[config.mk]
export PLATFORM = asap7
export DESIGN_NAME = seq_rotate_alu
export DESIGN_NICKNAME = d
export VERILOG_FILES = /design/src/rtl/ctrl_pkg.sv /design/src/rtl/alu_logic_unit.sv /design/src/rtl/seq_rotate_alu.sv
export SDC_FILE = /design/constraint.sdc
export NUM_CORES = 1
export LEC_CHECK = 0
export ABC_AREA = 1
export BUFFER_PORTS_ARGS = -buffer_cell BUFx4_ASAP7_75t_R
export CORE_UTILIZATION = 60
export CORNER = TC
export DETAILED_ROUTE_END_ITERATION = 10
export GPL_TIMING_DRIVEN = 1
export MAX_ROUTING_LAYER = M5
export PLACE_DENSITY = 0.81
export REMOVE_ABC_BUFFERS = 1
export SYNTH_ARGS = -nofsm -noshare
export SYNTH_HDL_FRONTEND = slang
export SYNTH_SLANG_ARGS = --single-unit
[constraint.sdc]
# times in ps, capacitances in fF
create_clock -name clk -period 650 [get_ports clk]
set_clock_uncertainty 15 [all_clocks]
set_input_delay 97.5 -clock clk [delete_from_list [all_inputs] [get_ports clk]]
set_output_delay 97.5 -clock clk [all_outputs]
set_load 0.5 [all_outputs]
[src/rtl/ctrl_pkg.sv]
// Shared opcode and state definitions for the sequential rotate/logic unit.
package ctrl_pkg;

    localparam int OP_NOT = 0;
    localparam int OP_ROR = 1;
    localparam int OP_NOP = 2;
    localparam int OP_ROL = 3;
    localparam int OP_AND = 4;
    localparam int OP_OR  = 5;
    localparam int OP_XOR = 6;

    typedef enum logic [1:0] {
        ST_IDLE  = 2'd0,
        ST_SHIFT = 2'd1,
        ST_DONE  = 2'd2
    } state_t;

endpackage

[src/rtl/alu_logic_unit.sv]
// Combinational core: single-cycle ops plus one-position rotate step.
module alu_logic_unit
    import ctrl_pkg::*;
#(
    parameter int WIDTH = 7,
    parameter int OPW   = 3
) (
    input  logic [WIDTH-1:0] x,
    input  logic [WIDTH-1:0] b,
    input  logic [OPW-1:0]   op,
    output logic [WIDTH-1:0] y,
    output logic [WIDTH-1:0] step
);

    logic [WIDTH-1:0] ror1;
    logic [WIDTH-1:0] rol1;

    assign ror1 = {x[0], x[WIDTH-1:1]};
    assign rol1 = {x[WIDTH-2:0], x[WIDTH-1]};
    assign step = (op == OPW'(OP_ROL)) ? rol1 : ror1;

    // Rotates only reach this path with a zero amount, so they pass x through.
    always_comb begin
        y = '0;
        case (op)
            OPW'(OP_NOT): y = ~x;
            OPW'(OP_ROR): y = x;
            OPW'(OP_ROL): y = x;
            OPW'(OP_AND): y = x & b;
            OPW'(OP_OR):  y = x | b;
            OPW'(OP_XOR): y = x ^ b;
            default:      y = '0;
        endcase
    end

endmodule

[src/rtl/seq_rotate_alu.sv]
// Handshaked NOT/rotate/logic unit; rotates advance one bit position per cycle.
module seq_rotate_alu
    import ctrl_pkg::*;
#(
    parameter int WIDTH = 7,
    parameter int OPW   = 3
) (
    input  logic             clk,
    input  logic             rst,
    input  logic             in_valid,
    output logic             in_ready,
    input  logic [WIDTH-1:0] a,
    input  logic [WIDTH-1:0] b,
    input  logic [OPW-1:0]   op,
    output logic             out_valid,
    input  logic             out_ready,
    output logic [WIDTH-1:0] result,
    output logic             flag,
    output logic             busy
);

    localparam int CW = $clog2(WIDTH);

    state_t           state, next_state;
    logic [WIDTH-1:0] work;
    logic [CW-1:0]    cnt;
    logic [OPW-1:0]   op_reg;
    logic [CW-1:0]    n;
    logic             is_rot;
    logic             accept;
    logic             load_result;
    logic [WIDTH-1:0] result_d;
    logic [WIDTH-1:0] alu_x;
    logic [OPW-1:0]   alu_op;
    logic [WIDTH-1:0] alu_y;
    logic [WIDTH-1:0] alu_step;

    assign in_ready  = (state == ST_IDLE) && !rst;
    assign accept    = in_valid && in_ready;
    assign out_valid = (state == ST_DONE);
    assign busy      = (state != ST_IDLE);
    assign n         = CW'(b % WIDTH'(WIDTH));
    assign is_rot    = (op == OPW'(OP_ROR)) || (op == OPW'(OP_ROL));

    // In IDLE the ALU sees the live command; while shifting it sees the latched work word.
    assign alu_x  = (state == ST_IDLE) ? a  : work;
    assign alu_op = (state == ST_IDLE) ? op : op_reg;

    alu_logic_unit #(.WIDTH(WIDTH), .OPW(OPW)) u_alu (
        .x    (alu_x),
        .b    (b),
        .op   (alu_op),
        .y    (alu_y),
        .step (alu_step)
    );

    always_ff @(posedge clk or posedge rst) begin
        if (rst) state <= ST_IDLE;
        else     state <= next_state;
    end

    always_comb begin
        next_state  = state;
        load_result = 1'b0;
        result_d    = '0;
        case (state)
            ST_IDLE: begin
                if (accept) begin
                    if (is_rot && (n != '0)) begin
                        next_state = ST_SHIFT;
                    end else begin
                        load_result = 1'b1;
                        result_d    = alu_y;
                        next_state  = ST_DONE;
                    end
                end
            end
            ST_SHIFT: begin
                if (cnt == CW'(1)) begin
                    load_result = 1'b1;
                    result_d    = alu_step;
                    next_state  = ST_DONE;
                end
            end
            ST_DONE: begin
                if (out_ready) next_state = ST_IDLE;
            end
            default: next_state = ST_IDLE;
        endcase
    end

    always_ff @(posedge clk or posedge rst) begin
        if (rst) begin
            work   <= '0;
            cnt    <= '0;
            op_reg <= '0;
            result <= '0;
            flag   <= 1'b0;
        end else begin
            if (accept) begin
                work   <= a;
                cnt    <= n;
                op_reg <= op;
            end else if (state == ST_SHIFT) begin
                work <= alu_step;
                cnt  <= cnt - CW'(1);
            end
            if (load_result) begin
                result <= result_d;
                flag   <= |result_d;
            end
        end
    end

endmodule

After elaboration in Yosys (flattened, before gate mapping). Cells that the tools add are included. Widths: inputs -> output; s select.

Reductions and logical operators: 13. Div/mod/pow operators: 1. Equality and inequality tests: 13. Add/subtract/negate cells: 1. Mux-type cells: 21. Bitwise operators: 4.

Operators with widths (count): $mux 7 (7); $pmux 7 s5 (1); $pmux 7 s2 (1); $eq 3x1->1 const B (3); $eq 3x3->1 const B (3); $mux 3 (3); $mux 2 (4); $and 7x7->7 (1); $mod 7x3->7 const B (1); $not 7->7 (1); $or 7x7->7 (1); $reduce_or 7->1 (1); $xor 7x7->7 (1); $eq 3x2->1 const B (2); $pmux 2 s3 (1); $ne 2x2->1 const B (2); $reduce_bool 2->1 (2); $logic_and 1x1->1 (3); $logic_not 3->1 (1); $mux 1 (3); $reduce_and 3->1 (1); $reduce_bool 3->1 (1); $sub 3x1->3 const B (1); $eq 2x1->1 const B (1); other kinds (7) (7).

Flip-flop bits (word level): 23. Word-level logic and storage cells: 59. Output and inout port bits: 11.

Logic depth before layout (Yosys ltp). Gate-level depths: netlist of run 1.

Depth after elaboration: 9. Depth in mapped cells: 20. Mapped depth without buffers: 19.

By module. Synthesis of run 1 repeated with hierarchy kept, for this count alone.

Cells, all modules: 355. Area, all modules: 40.547 µm².

Modules (own cells, without submodules): seq_rotate_alu (area each 29.218 µm², seq. area each 8.719 µm², times used 1, cells each 244); alu_logic_unit (area each 11.329 µm², seq. area each 0.000 µm², times used 1, cells each 111).

Worst setup path before layout of run 1. OpenSTA, ideal clock, no wires.

Path kind: input to register. Start point: in b[4]. End point: reg flag. Required time: 609.7 ps. Slack: 133.2 ps. Cell stages on the path: 18. Path buffers: 1. Data arrival time: 476.5 ps. Cells stage by stage: BUFx6f -> INVx2 -> AO21x2 -> AOI21x1 -> NAND2x2 -> NAND3x2 -> NOR2x2 -> NAND2x1 -> AOI21x1 -> NAND2x2 -> OAI21x1 -> NOR2x1 -> NOR2x1 -> AOI21x1 -> OAI21x1 -> NAND3x1 -> NOR2x1 -> AOI21x1.

Longest elaborated chain between the ends: 7.

RTL lines: start, declared (RTL line seq_rotate_alu.sv:13) `input logic [WIDTH-1:0] b,`; $mod 7x3->7 (RTL line seq_rotate_alu.sv:42) `assign n = CW'(b % WIDTH'(WIDTH));`; $reduce_bool 3->1 (RTL line seq_rotate_alu.sv:69) `if (is_rot && (n != '0)) begin`; $logic_and 1x1->1 (RTL line seq_rotate_alu.sv:69); $mux 7 (RTL line seq_rotate_alu.sv:69); $mux 7 (RTL line seq_rotate_alu.sv:68) `if (accept) begin`; $pmux 7 s2 (RTL line seq_rotate_alu.sv:66) `case (state)`; $reduce_or 7->1 (RTL line seq_rotate_alu.sv:110) `flag <= |result_d;`; end signal, assigned (RTL line seq_rotate_alu.sv:110); end, declared (RTL line seq_rotate_alu.sv:18) `output logic flag,`.

Several ways; a longest one is shown, not always the timed one. A chain may end at the register's enable or synchronous reset.

Worst setup path in the final report of run 1.
Start point: in b[3]. End point: reg flag.

Same word-level chain as after synthesis.

==> impl_metrics.py, run 1 <==
metrics = {
    "setup_path": {
        "cp_common_cell": "AOI21x1",
        "crit_slowest_cell": "NAND3x1",
        "worstSetupPathDepth": 18,
        "critPathKind": "input pin to flip-flop",
        "path_buf_inv": 2,
        "cp_top_family": "simple AND/OR/NAND/NOR gates",
        "r2r_start": "state[1]$_DFFE_PP0P_",
        "reg2regPathDepth": 12,
        "cp-end-kind": "flip-flop",
        "crit_path_end": "flag$_DFFE_PP0P_",
        "worstPathCellList": "BUFx4 -> INVx1 -> AOI21x1 -> AOI21x1 -> NAND2x2 -> NAND3x2 -> NOR2x2 -> NAND2x1 -> AOI21x1 -> NAND2x2 -> OAI21x1 -> NOR2x1 -> NOR2x1 -> AOI21x1 -> OAI21x1 -> NAND3x1 -> NOR2x1 -> AOI21x1",
        "crit_path_max_incr_delay_ps": 39,
        "crit_required_ps": 666,
        "critPathLaunchType": "input pin",
        "critPathArrivalTime_ps": 530,
        "crit_start": "b[3]",
        "r2r-end": "flag$_DFFE_PP0P_",
        "cp_max_fo": 9,
        "r2r_setup_slack_ps": 180,
    },
    "floorplan": {
        "die_w_um": 9.870,
        "start_util": 0.6278,
        "die_h_um": 9.870,
        "die-area_um2": 97.42,
        "floorplan.io_pins": 32,
        "rows": 28,
        "core-area_um2": 59.19,
    },
    "layout": {
        "final_common_cell": "INVx1",
        "final_cell_mix": "INVx1 (53), NOR2x1 (49), AOI21x1 (35)",
        "insertedDiodeCount": 0,
        "top_regs": "result (7), work (7)",
        "utilization": 0.7111,
        "finalInstanceArea_um2": 42.09,
        "nFillCells": 349,
        "fin_nets": 387,
        "synthToLayoutAreaGrowth_pct": 13.26,
        "layout-drive-gt1-share": 0.2164,
    },
    "timing": {
        "tns_ps": 0,
        "slew_headroom": 0.5675,
        "setup_viol": 0,
        "hold_violations": 0,
        "fin_crit_sh": 0.7918,
        "rsz0062_at_grt": "no",
        "period_minus_slack_ps": 514.6,
        "fmax_ghz": 1.943,
        "worstMarginPinSlew_ps": 138.4,
        "report.final.slew_viol_count": 0,
    },
    "drt": {
        "vias": 2764,
        "m3WireLength_um": 356,
        "drt_iter0_markers": 40,
        "wl_m2_um": 268,
        "firstDrtPassIters": 3,
        "wl_m4_um": 45,
        "drc": 0,
        "vias_per_cell": 6.565,
        "top_layer": "M5",
        "routed_wl_um": 686,
        "avgRoutedWirePerCell_um": 1.629,
        "ant_nets": 0,
    },
    "synthesis": {
        "synth_cell_types": 30,
        "yosysSeqAreaShare": 0.2346,
        "synth-seq-cells": 23,
        "syn_area_um2": 37.16,
        "yosys_warnings": 1,
        "syn_avg_cell_area_um2": 0.1161,
        "synthesis.instances": 320,
    },
    "run": {
        "maxCapViolCount": 0,
    },
    "clocking": {
        "cts_tree": "done",
        "ctsResizeCount": 0,
        "clk_path_buf_depth": 2,
        "cts_setup_buffers": 0,
        "clock_sinks": 23,
        "cts_buffers": 3,
        "cts.clk_slew.worst_paths_ps": 42,
        "cts-htree-levels": 1,
        "cts_hold_repair.buffers": 0,
        "cts-root-buf": "BUFx2",
        "clk_latency_ps": 49,
    },
    "global_route": {
        "gr-total-overflow": 0,
        "grt_pass1_wl_um": 1206,
        "grt_max_degree": 27,
        "grt.total_usage": 0.1189,
        "grt_pass1_vias": 2693,
    },
    "placed_design": {
        "hpwlAfterDp_um": 578.9,
        "place.gp.congestion": 0.5698,
        "placed_area_um2": 41.80,
        "portBuffers": 31,
    },
    "pwr": {
        "p_per_area_mw_per_mm2": 8223,
        "ir_worst_vdd_mv": 1.685,
        "power_leakage_nw": 27.28,
    },
    "hold_path": {
        "min_path_type": "flip-flop to flip-flop",
    },
    "outcome": {
        "outcome": "finished clean",
    },
}
per-stage QoR:
| step | worst slack, ps | hold slack (ps) | power, mW | std cells |
|---|---|---|---|---|
| CTS | 137.5 | 39.59 | 0.3459 | 421 |
| floorplan | 154.9 | 39.86 | 0.2843 | 329 |
| detailed placement | 79.91 | 41.88 | 0.3277 | 417 |
| finish | 135.4 | 39.26 | 0.3461 | 421 |
| global route | 119.6 | 42.78 | 0.3612 | 421 |
| global placement | 89.21 | 41.41 | 0.3252 | 417 |
cell type report:
class,count,area [µm²],area share
repair buffers,32,3.251,0.07724
tie cells,23,1.006,0.02390
inverters,57,2.552,0.06062
clock buffers,4,0.2916,0.006928
flip-flops and latches,23,8.719,0.2071
well taps,56,1.633,0.03879
multi-input cells,226,24.64,0.5854
cell usage after synthesis:
cell type | instances | area [µm²]
NAND3x2 | 2 | 0.5832
BUFx6f | 3 | 0.4374
DFFASRHQNx1 | 23 | 8.719
OR3x1 | 3 | 0.2624
AO32x1 | 5 | 0.5832
XNOR2x2 | 1 | 0.1604
OA21x2 | 5 | 0.5103
INVx2 | 4 | 0.2333
AND3x1 | 4 | 0.3499
AO221x1 | 5 | 0.7290
OA211x2 | 14 | 1.633
NOR3x1 | 3 | 0.4811
BUFx2 | 9 | 0.6561
NAND2x2 | 6 | 0.8748
NOR3x2 | 1 | 0.2916
NOR2x1 | 49 | 4.287
BUFx4f | 1 | 0.1166
AO21x1 | 23 | 2.012
XOR2x2 | 3 | 0.4811
AOI211x1 | 2 | 0.3499
TIEHIx1 | 1 | 0.04374
NOR2x2 | 1 | 0.1458
AOI21x1 | 35 | 4.082
NAND3x1 | 7 | 1.123
OAI21x1 | 22 | 2.566
AOI22x1 | 1 | 0.1458
INVx1 | 53 | 2.318
NAND2x1 | 28 | 2.449
AND2x2 | 5 | 0.4374
AO21x2 | 1 | 0.1021
kinds of logic (layout without fill, tap and decap cells):
kind of cell              Yosys count  count (layout)  synth area share
AOI/OAI and AO/OA                 113             113            0.3421
DFF                                23              23            0.2346
xor gates and xnor gates            4               4           0.01726
other                               1              23          0.001177
buffers and inverters              70              93            0.1012
and+or+nand+nor                   109             109            0.3036
worst min-delay path by stage:
stage                                     start                    end  cells past startpoint
after global placement    result[5]$_DFFE_PP0P_  result[5]$_DFFE_PP0P_                      1
after detailed placement  result[5]$_DFFE_PP0P_  result[5]$_DFFE_PP0P_                      1
after floorplan           result[4]$_DFFE_PP0P_  result[4]$_DFFE_PP0P_                      1
final                     result[5]$_DFFE_PP0P_  result[5]$_DFFE_PP0P_                      1
after CTS                 result[5]$_DFFE_PP0P_  result[5]$_DFFE_PP0P_                      1
after global routing      result[5]$_DFFE_PP0P_  result[5]$_DFFE_PP0P_                      1
power breakdown:
group | internal (mW) | leakage [nW] | switching, mW | total, mW
registers | 0.0680 | 3.88 | 0.0160 | 0.0840
clock network | 0.00631 | 0.273 | 0.0128 | 0.0191
logic | 0.108 | 23.1 | 0.135 | 0.243
metal layers:
metal,global-route usage,up-vias
M1,-,1122
M2,0.2163,1502
M3,0.1944,125
M4,0.008681,15
M5,0.02110,0
M6,-,0
M7,-,-
worst reg2reg max path, stage by stage, from the launching register on:
cell and delay (ps):
DFFASRHQNx1 83, AND2x2 70, NOR2x1 23, AO21x1 30
INVx1 19, AND3x1 75, NOR2x1 27, AO21x1 32
NOR2x1 16, AOI21x1 19, NAND2x1 19, NOR2x1 14
AOI21x1 13
No activity file was read; power rests on OpenSTA's default activity.
==> inputs of run 2 (changes only) <==
--- a/config.mk
+++ b/config.mk
@@ -5,7 +5,7 @@
 export SDC_FILE = /design/constraint.sdc
 export NUM_CORES = 1
 export LEC_CHECK = 0
-export ABC_AREA = 1
+export ABC_AREA = 0
 export BUFFER_PORTS_ARGS = -buffer_cell BUFx4_ASAP7_75t_R
 export CORE_UTILIZATION = 60
 export CORNER = TC
==> constraint.sdc (replaced) <==
# times in ps, capacitances in fF
create_clock -name clk -period 500 [get_ports clk]
set_clock_uncertainty 15 [all_clocks]
set_input_delay 75 -clock clk [delete_from_list [all_inputs] [get_ports clk]]
set_output_delay 75 -clock clk [all_outputs]
set_load 0.5 [all_outputs]
==> run 2 against run 1 <==
Synthesized cell count is 12% lower; total power rose by 32%; worst setup slack got worse by 64 ps; combinational power increased by 28%; critical endpoint unchanged; largest power group unchanged; utilization shrank 2.7 points; flip-flop and latch count stayed put; hold slack got worse by 6.8 ps; routed wire length increased by 0.15%; non-clock buffer count did not move; global-route usage shrank 0.20 points.
==> impl_metrics.py, run 2 <==
metrics = {
    "clocking": {
        "cts_hold_repair.buffers": 0,
        "clk_latency_ps": 51,
        "cts.clk_slew.worst_paths_ps": 42,
        "cts_tree": "done",
        "clk_path_buf_depth": 2,
        "cts-htree-levels": 1,
        "cts_buffers": 3,
        "clock_sinks": 23,
        "cts_setup_buffers": 0,
        "cts-root-buf": "BUFx2",
        "ctsResizeCount": 0,
    },
    "synthesis": {
        "syn_avg_cell_area_um2": 0.1261,
        "synth.top_cell.area_share": 0.2452,
        "postSynth.asyncResetShare": 1.000,
        "synth-seq-cells": 23,
        "yosys.area.top_type": "DFFASRHQNx1",
        "synth_common_cells": "NAND2x1 (30), OA21x2 (26), DFFASRHQNx1 (23)",
        "yosys_warnings": 1,
        "synth_most_common_cell": "NAND2x1",
        "yosysSeqAreaShare": 0.2452,
        "syn_area_um2": 35.56,
        "ys_top_cells_by_area": "DFFASRHQNx1 (25%), OA21x2 (7.5%), NAND2x1 (7.4%)",
        "synth_cell_types": 41,
        "yosys_most_used_dff": "DFFASRHQNx1",
        "synthesis.instances": 282,
    },
    "placed_design": {
        "place.gp.congestion": 0.5960,
        "portBuffers": 31,
        "hpwlAfterDp_um": 533,
    },
    "timing": {
        "rsz0062_at_grt": "no",
        "fmax_ghz": 2.334,
        "fin_crit_sh": 0.8569,
        "worstMarginPinSlew_ps": 145.8,
        "setup_viol": 0,
        "tns_ps": 0,
        "report.final.slew_viol_count": 0,
        "slew_headroom": 0.5444,
        "period_minus_slack_ps": 428.4,
        "hold_violations": 0,
    },
    "setup_path": {
        "path_buf_inv": 1,
        "critPathKind": "flip-flop to flip-flop",
        "critPathArrivalTime_ps": 464,
        "crit_required_ps": 536,
        "critPathLaunchType": "flip-flop",
        "crit_slowest_cell": "DFFASRHQNx1",
        "cp_max_fo": 22,
        "r2r_start": "state[1]$_DFFE_PP0P_",
        "cp_top_family": "compound AO/OA/AOI/OAI gates",
        "crit_path_max_incr_delay_ps": 91,
        "cp-end-kind": "flip-flop",
        "crit_start": "state[1]$_DFFE_PP0P_",
        "worstPathCellList": "AND2x4 -> INVx5 -> NAND2x1 -> OA211x2 -> AND2x2 -> OA33x2 -> AO32x1 -> OR4x1 -> OA33x2",
        "cp_common_cell": "OA33x2",
    },
    "global_route": {
        "grt_pass1_wl_um": 1144,
        "grt_pass1_vias": 2464,
        "gr-total-overflow": 0,
        "grtUsagem4": 0.01139,
        "grt_max_degree": 25,
        "grt.total_usage": 0.1169,
        "use_m3": 0.1812,
        "grt.busiest_layer": "M2",
        "grt_use_m2": 0.2177,
    },
    "drt": {
        "avgRoutedWirePerCell_um": 1.832,
        "routed_wl_um": 687,
        "drt_iter0_markers": 64,
        "vias": 2807,
        "ant_nets": 0,
        "vias_per_cell": 7.485,
        "drc": 0,
        "firstDrtPassIters": 6,
        "wl_m4_um": 64,
        "wl_m2_um": 267,
        "m3WireLength_um": 335,
    },
    "floorplan": {
        "floorplan.io_pins": 32,
        "start_util": 0.6134,
        "die_h_um": 9.698,
        "die_w_um": 9.698,
        "die-area_um2": 94.05,
        "core-area_um2": 57.97,
        "rows": 28,
    },
    "hold_path": {
        "min-delay-start": "op[2]",
        "min_path_type": "input pin to flip-flop",
    },
    "layout": {
        "final_cell_mix": "BUFx4 (31), NAND2x1 (30), OA21x2 (26)",
        "top_regs": "result (7), work (7)",
        "utilization": 0.6844,
        "insertedDiodeCount": 0,
        "fin_nets": 341,
        "final_common_cell": "BUFx4",
        "layout-drive-gt1-share": 0.3950,
        "synthToLayoutAreaGrowth_pct": 11.56,
    },
    "run": {
        "maxCapViolCount": 0,
    },
    "pwr": {
        "p_per_area_mw_per_mm2": 11530,
        "power_leakage_nw": 28.47,
        "ir_worst_vdd_mv": 2.315,
    },
    "outcome": {
        "outcome": "finished clean",
    },
}
[run 2: changes by cell type after synthesis, sizes merged, moves of 11 or more]
cell and delta:
INV -36, NOR2 -31, AOI21 -27, OA21 +21
AND2 +18, OAI21 -16, OR2 +11
[run 2: per-stage QoR]
step	power, mW	cells	hold WS (ps)	setup slack (ps)	cell area (µm²)
global placement	0.4222	371	54.63	58.34	39.25
finish	0.4574	375	32.46	71.56	39.67
floorplan	0.3647	283	53.69	101.2	34.37
detailed placement	0.4248	371	55.22	54.24	39.25
global route	0.4732	375	30.19	64.03	39.67
CTS	0.4557	375	31.81	73.34	39.67
[run 2: layer usage]
layer	share of wire	vias to the layer above
M7	0	-
M3	0.49	204
M6	0	0
M5	0.028	0
M4	0.093	27
M2	0.39	1512
M1	-	1064
[run 2: cell type report]
type	count	area [µm²]
Tie cell	23	1.006
Inverter	21	0.9769
Clock buffer	4	0.4228
Sequential cell	23	8.719
Fill cell	318	18.30
Tap cell	56	1.633
Multi-Input combinational cell	216	23.66
Timing Repair Buffer	32	3.251
[run 2: path summary, 6_finish.rpt]
check                                              to  slack (ps)  depth (start not counted)
worst min-delay path            op_reg[2]$_DFFE_PP0P_          32                          2
max in group asynchronous       result[2]$_DFFE_PP0P_         398                          3
worst max-delay path                 flag$_DFFE_PP0P_          72                          9
min in group asynchronous       op_reg[1]$_DFFE_PP0P_          45                          3
worst max register to register       flag$_DFFE_PP0P_          72                          9
worst min register to register  result[3]$_DFFE_PP0P_          52                          2
[run 2: kinds of logic (layout without fill, tap and decap cells)]
family                   Yosys count  count (layout)  share of synthesized area
buffers and inverters             42              57                    0.08815
adder cells (fa/ha/maj)            2               2                   0.007380
AND/OR/NAND/NOR                  103             103                     0.2632
AO/OA/AOI/OAI                    105             105                     0.3678
other                              1              23                   0.001230
flip-flops                        23              23                     0.2452
XOR/XNOR                           6               6                    0.02706
[run 2: power breakdown]
part | switching (mW) | leakage, nW | internal [mW]
Combinational | 0.156 | 24.0 | 0.155
Sequential | 0.0222 | 4.00 | 0.0916
Clock | 0.0176 | 0.512 | 0.0146
Total | 0.196 | 28.5 | 0.261
==> inputs of run 3 (changes only) <==
--- a/config.mk
+++ b/config.mk
@@ -16,4 +16,6 @@
 export REMOVE_ABC_BUFFERS = 1
 export SYNTH_ARGS = -nofsm -noshare
 export SYNTH_HDL_FRONTEND = slang
+export SYNTH_HIERARCHICAL = 1
+export SYNTH_MINIMUM_KEEP_SIZE = 0
 export SYNTH_SLANG_ARGS = --single-unit
==> run 3 against run 2 <==
Combinational power is 5% higher; clock power is 24% lower; final cell count is 5.1% higher; global-route usage is 0.11 points lower.
==> impl_metrics.py, run 3 <==
metrics = {
    "pwr": {
        "p_per_area_mw_per_mm2": 11120,
        "power.share.sequential": 0.228,
        "p_sw_frac": 0.4313,
        "power_leakage_nw": 29.61,
        "power_switching_mw": 0.1970,
        "ir_worst_vdd_mv": 2.842,
        "p_int_mw": 0.2598,
        "clkPwrFrac": 0.054,
        "p_comb_frac": 0.718,
    },
    "synthesis": {
        "synth_comb_area_leader": "simple AND/OR/NAND/NOR gates",
        "yosys_most_used_dff": "DFFASRHQNx1",
        "syn_area_um2": 36.68,
        "synthesis.instances": 295,
        "synth-seq-cells": 23,
        "postSynth.asyncResetShare": 1.000,
        "synth_common_cells": "NAND2x1 (32), INVx1 (30), DFFASRHQNx1 (23)",
        "synth.top_cell.area_share": 0.2377,
        "yosys_warnings": 33,
        "syn_avg_cell_area_um2": 0.1243,
        "synth_cell_types": 45,
        "synthAdderAreaFrac": 0.003577,
        "ys_top_cells_by_area": "DFFASRHQNx1 (24%), NAND2x1 (7.6%), AND4x1 (5.8%)",
        "synth_compound_area_frac": 0.2909,
        "yosys.area.top_type": "DFFASRHQNx1",
        "yosysSeqAreaShare": 0.2377,
        "synth_most_common_cell": "NAND2x1",
        "synth-simple-area-share": 0.3168,
        "synth_xor_area_frac": 0.05286,
    },
    "drt": {
        "avgRoutedWirePerCell_um": 1.792,
        "drc": 0,
        "vias_per_cell": 7.228,
        "drt_iter0_markers": 100,
        "routed_wl_um": 706,
        "vias": 2848,
        "firstDrtPassIters": 3,
        "ant_nets": 0,
    },
    "setup_path": {
        "critPathLaunchType": "flip-flop",
        "worstPathCellList": "AND2x2 -> INVx1 -> NAND2x1 -> OA21x2 -> OR3x1 -> OAI22x1 -> OR3x2 -> OR4x1 -> OR4x1 -> OR4x2 -> OA21x2",
        "critPathKind": "flip-flop to flip-flop",
        "cp_max_fo": 18,
        "path_buf_inv": 1,
        "cp-end-kind": "flip-flop",
        "crit_required_ps": 538,
        "worstSetupPathDepth": 11,
        "crit_slowest_cell": "DFFASRHQNx1",
        "crit_path_max_incr_delay_ps": 66,
        "r2r_setup_slack_ps": 40,
        "cp_top_family": "simple AND/OR/NAND/NOR gates",
        "critPathArrivalTime_ps": 498,
        "reg2regPathDepth": 11,
    },
    "clocking": {
        "cts-htree-levels": 1,
        "cts_setup_buffers": 0,
        "clk_latency_ps": 49,
        "clk_path_buf_depth": 2,
        "cts.clk_slew.worst_paths_ps": 41,
        "clock_sinks": 23,
        "cts_tree": "done",
        "cts_hold_repair.buffers": 0,
        "cts-root-buf": "BUFx2",
        "ctsResizeCount": 0,
        "cts_buffers": 3,
    },
    "global_route": {
        "grt_max_degree": 28,
        "gr-total-overflow": 0,
        "grt.total_usage": 0.1159,
        "grt_pass1_vias": 2566,
        "grt_pass1_wl_um": 1166,
    },
    "floorplan": {
        "die_h_um": 9.819,
        "core-area_um2": 58.79,
        "floorplan.io_pins": 32,
        "rows": 28,
        "die_w_um": 9.819,
        "start_util": 0.6240,
        "die-area_um2": 96.41,
    },
    "placed_design": {
        "place.gp.congestion": 0.5832,
        "portBuffers": 31,
        "post-place-cells": 390,
        "hpwlAfterDp_um": 539.3,
    },
    "layout": {
        "fin_nets": 360,
        "synthToLayoutAreaGrowth_pct": 11.96,
        "final_common_cell": "NAND2x1",
        "layout-drive-gt1-share": 0.3698,
        "final_cell_mix": "NAND2x1 (32), BUFx4 (31), INVx1 (30)",
        "final_cells": 394,
        "nFillCells": 316,
        "top_regs": "result (7), work (7)",
        "insertedDiodeCount": 0,
        "utilization": 0.6987,
    },
    "timing": {
        "report.final.slew_viol_count": 0,
        "setup_viol": 0,
        "worstMarginPinSlew_ps": 90.79,
        "hold_violations": 0,
        "period_minus_slack_ps": 460.3,
        "slew_headroom": 0.7163,
        "tns_ps": 0,
        "fmax_ghz": 2.173,
        "fin_crit_sh": 0.9206,
        "rsz0062_at_grt": "no",
    },
    "outcome": {
        "outcome": "finished clean",
    },
    "hold_path": {
        "hold_depth": 3,
        "min_path_type": "input pin to flip-flop",
    },
    "run": {
        "maxCapViolCount": 0,
    },
}
## run 3: power by group through the flow
stage | Sequential [mW] | Clock, mW | Combinational (mW)
2_1_floorplan | 0.105 | 0 | 0.265
3_3_place_gp | 0.106 | 0 | 0.322
3_5_place_dp | 0.106 | 0 | 0.325
4_1_cts | 0.104 | 0.0248 | 0.326
5_1_grt | 0.106 | 0.0260 | 0.340
6_report | 0.104 | 0.0247 | 0.328
## run 3: worst reg2reg max path, stage delays in order (launching register included)
cell	delay, ps
DFFASRHQNx1	66
AND2x2	25
INVx1	25
NAND2x1	18
OA21x2	47
OR3x1	63
OAI22x1	24
OR3x2	39
OR4x1	40
OR4x1	39
OR4x2	45
OA21x2	19
## run 3: cell families after synthesis
| logic type | after synthesis |
|---|---|
| other | 1 |
| adder cells (fa/ha/maj) | 1 |
| buffers and inverters | 51 |
| AND/OR/NAND/NOR | 120 |
| XOR/XNOR | 12 |
| AO/OA/AOI/OAI | 87 |
| flip-flops | 23 |
## run 3: final timing paths
check                                         to                   from
setup reg to reg                flag$_DFFE_PP0P_   state[1]$_DFFE_PP0P_
setup / recovery                flag$_DFFE_PP0P_   state[1]$_DFFE_PP0P_
hold / removal              state[1]$_DFFE_PP0P_              out_ready
max in group asynchronous  result[0]$_DFFE_PP0P_                    rst
min in group asynchronous   state[0]$_DFFE_PP0P_                    rst
hold reg to reg            op_reg[1]$_DFFE_PP0P_  op_reg[1]$_DFFE_PP0P_
## run 3: through the flow
step / total power, mW / area [µm²] / worst slack (ps) / hold slack (ps)
global route: 0.4722 / 41.07 / 27.23 / 32.33
finish: 0.4568 / 41.07 / 39.72 / 33.14
floorplan: 0.3694 / 35.46 / -39.26 / 56.31
detailed placement: 0.4311 / 40.78 / 43.18 / 58.59
global placement: 0.4278 / 40.78 / 47.72 / 59.34
CTS: 0.4547 / 41.07 / 41.74 / 33.84
## run 3: layout make-up
class / count / area, µm² / share of cell area
Sequential cell: 23 / 8.719 / 0.2123
Tie cell: 23 / 1.006 / 0.02449
Clock buffer: 4 / 0.2916 / 0.007100
Multi-Input combinational cell: 220 / 24.36 / 0.5932
Tap cell: 56 / 1.633 / 0.03976
Timing Repair Buffer: 37 / 3.689 / 0.08981
Inverter: 31 / 1.371 / 0.03337
## run 3: routing by layer
layer	vias up	track usage	routed length (µm)	share of wire
M5	0	0.02125	16	0.023
M2	1527	0.2236	282	0.40
M1	1125	-	-	-
M4	18	0.009571	59	0.084
M7	-	-	0	0
M3	178	0.1771	348	0.49
M6	0	-	0	0
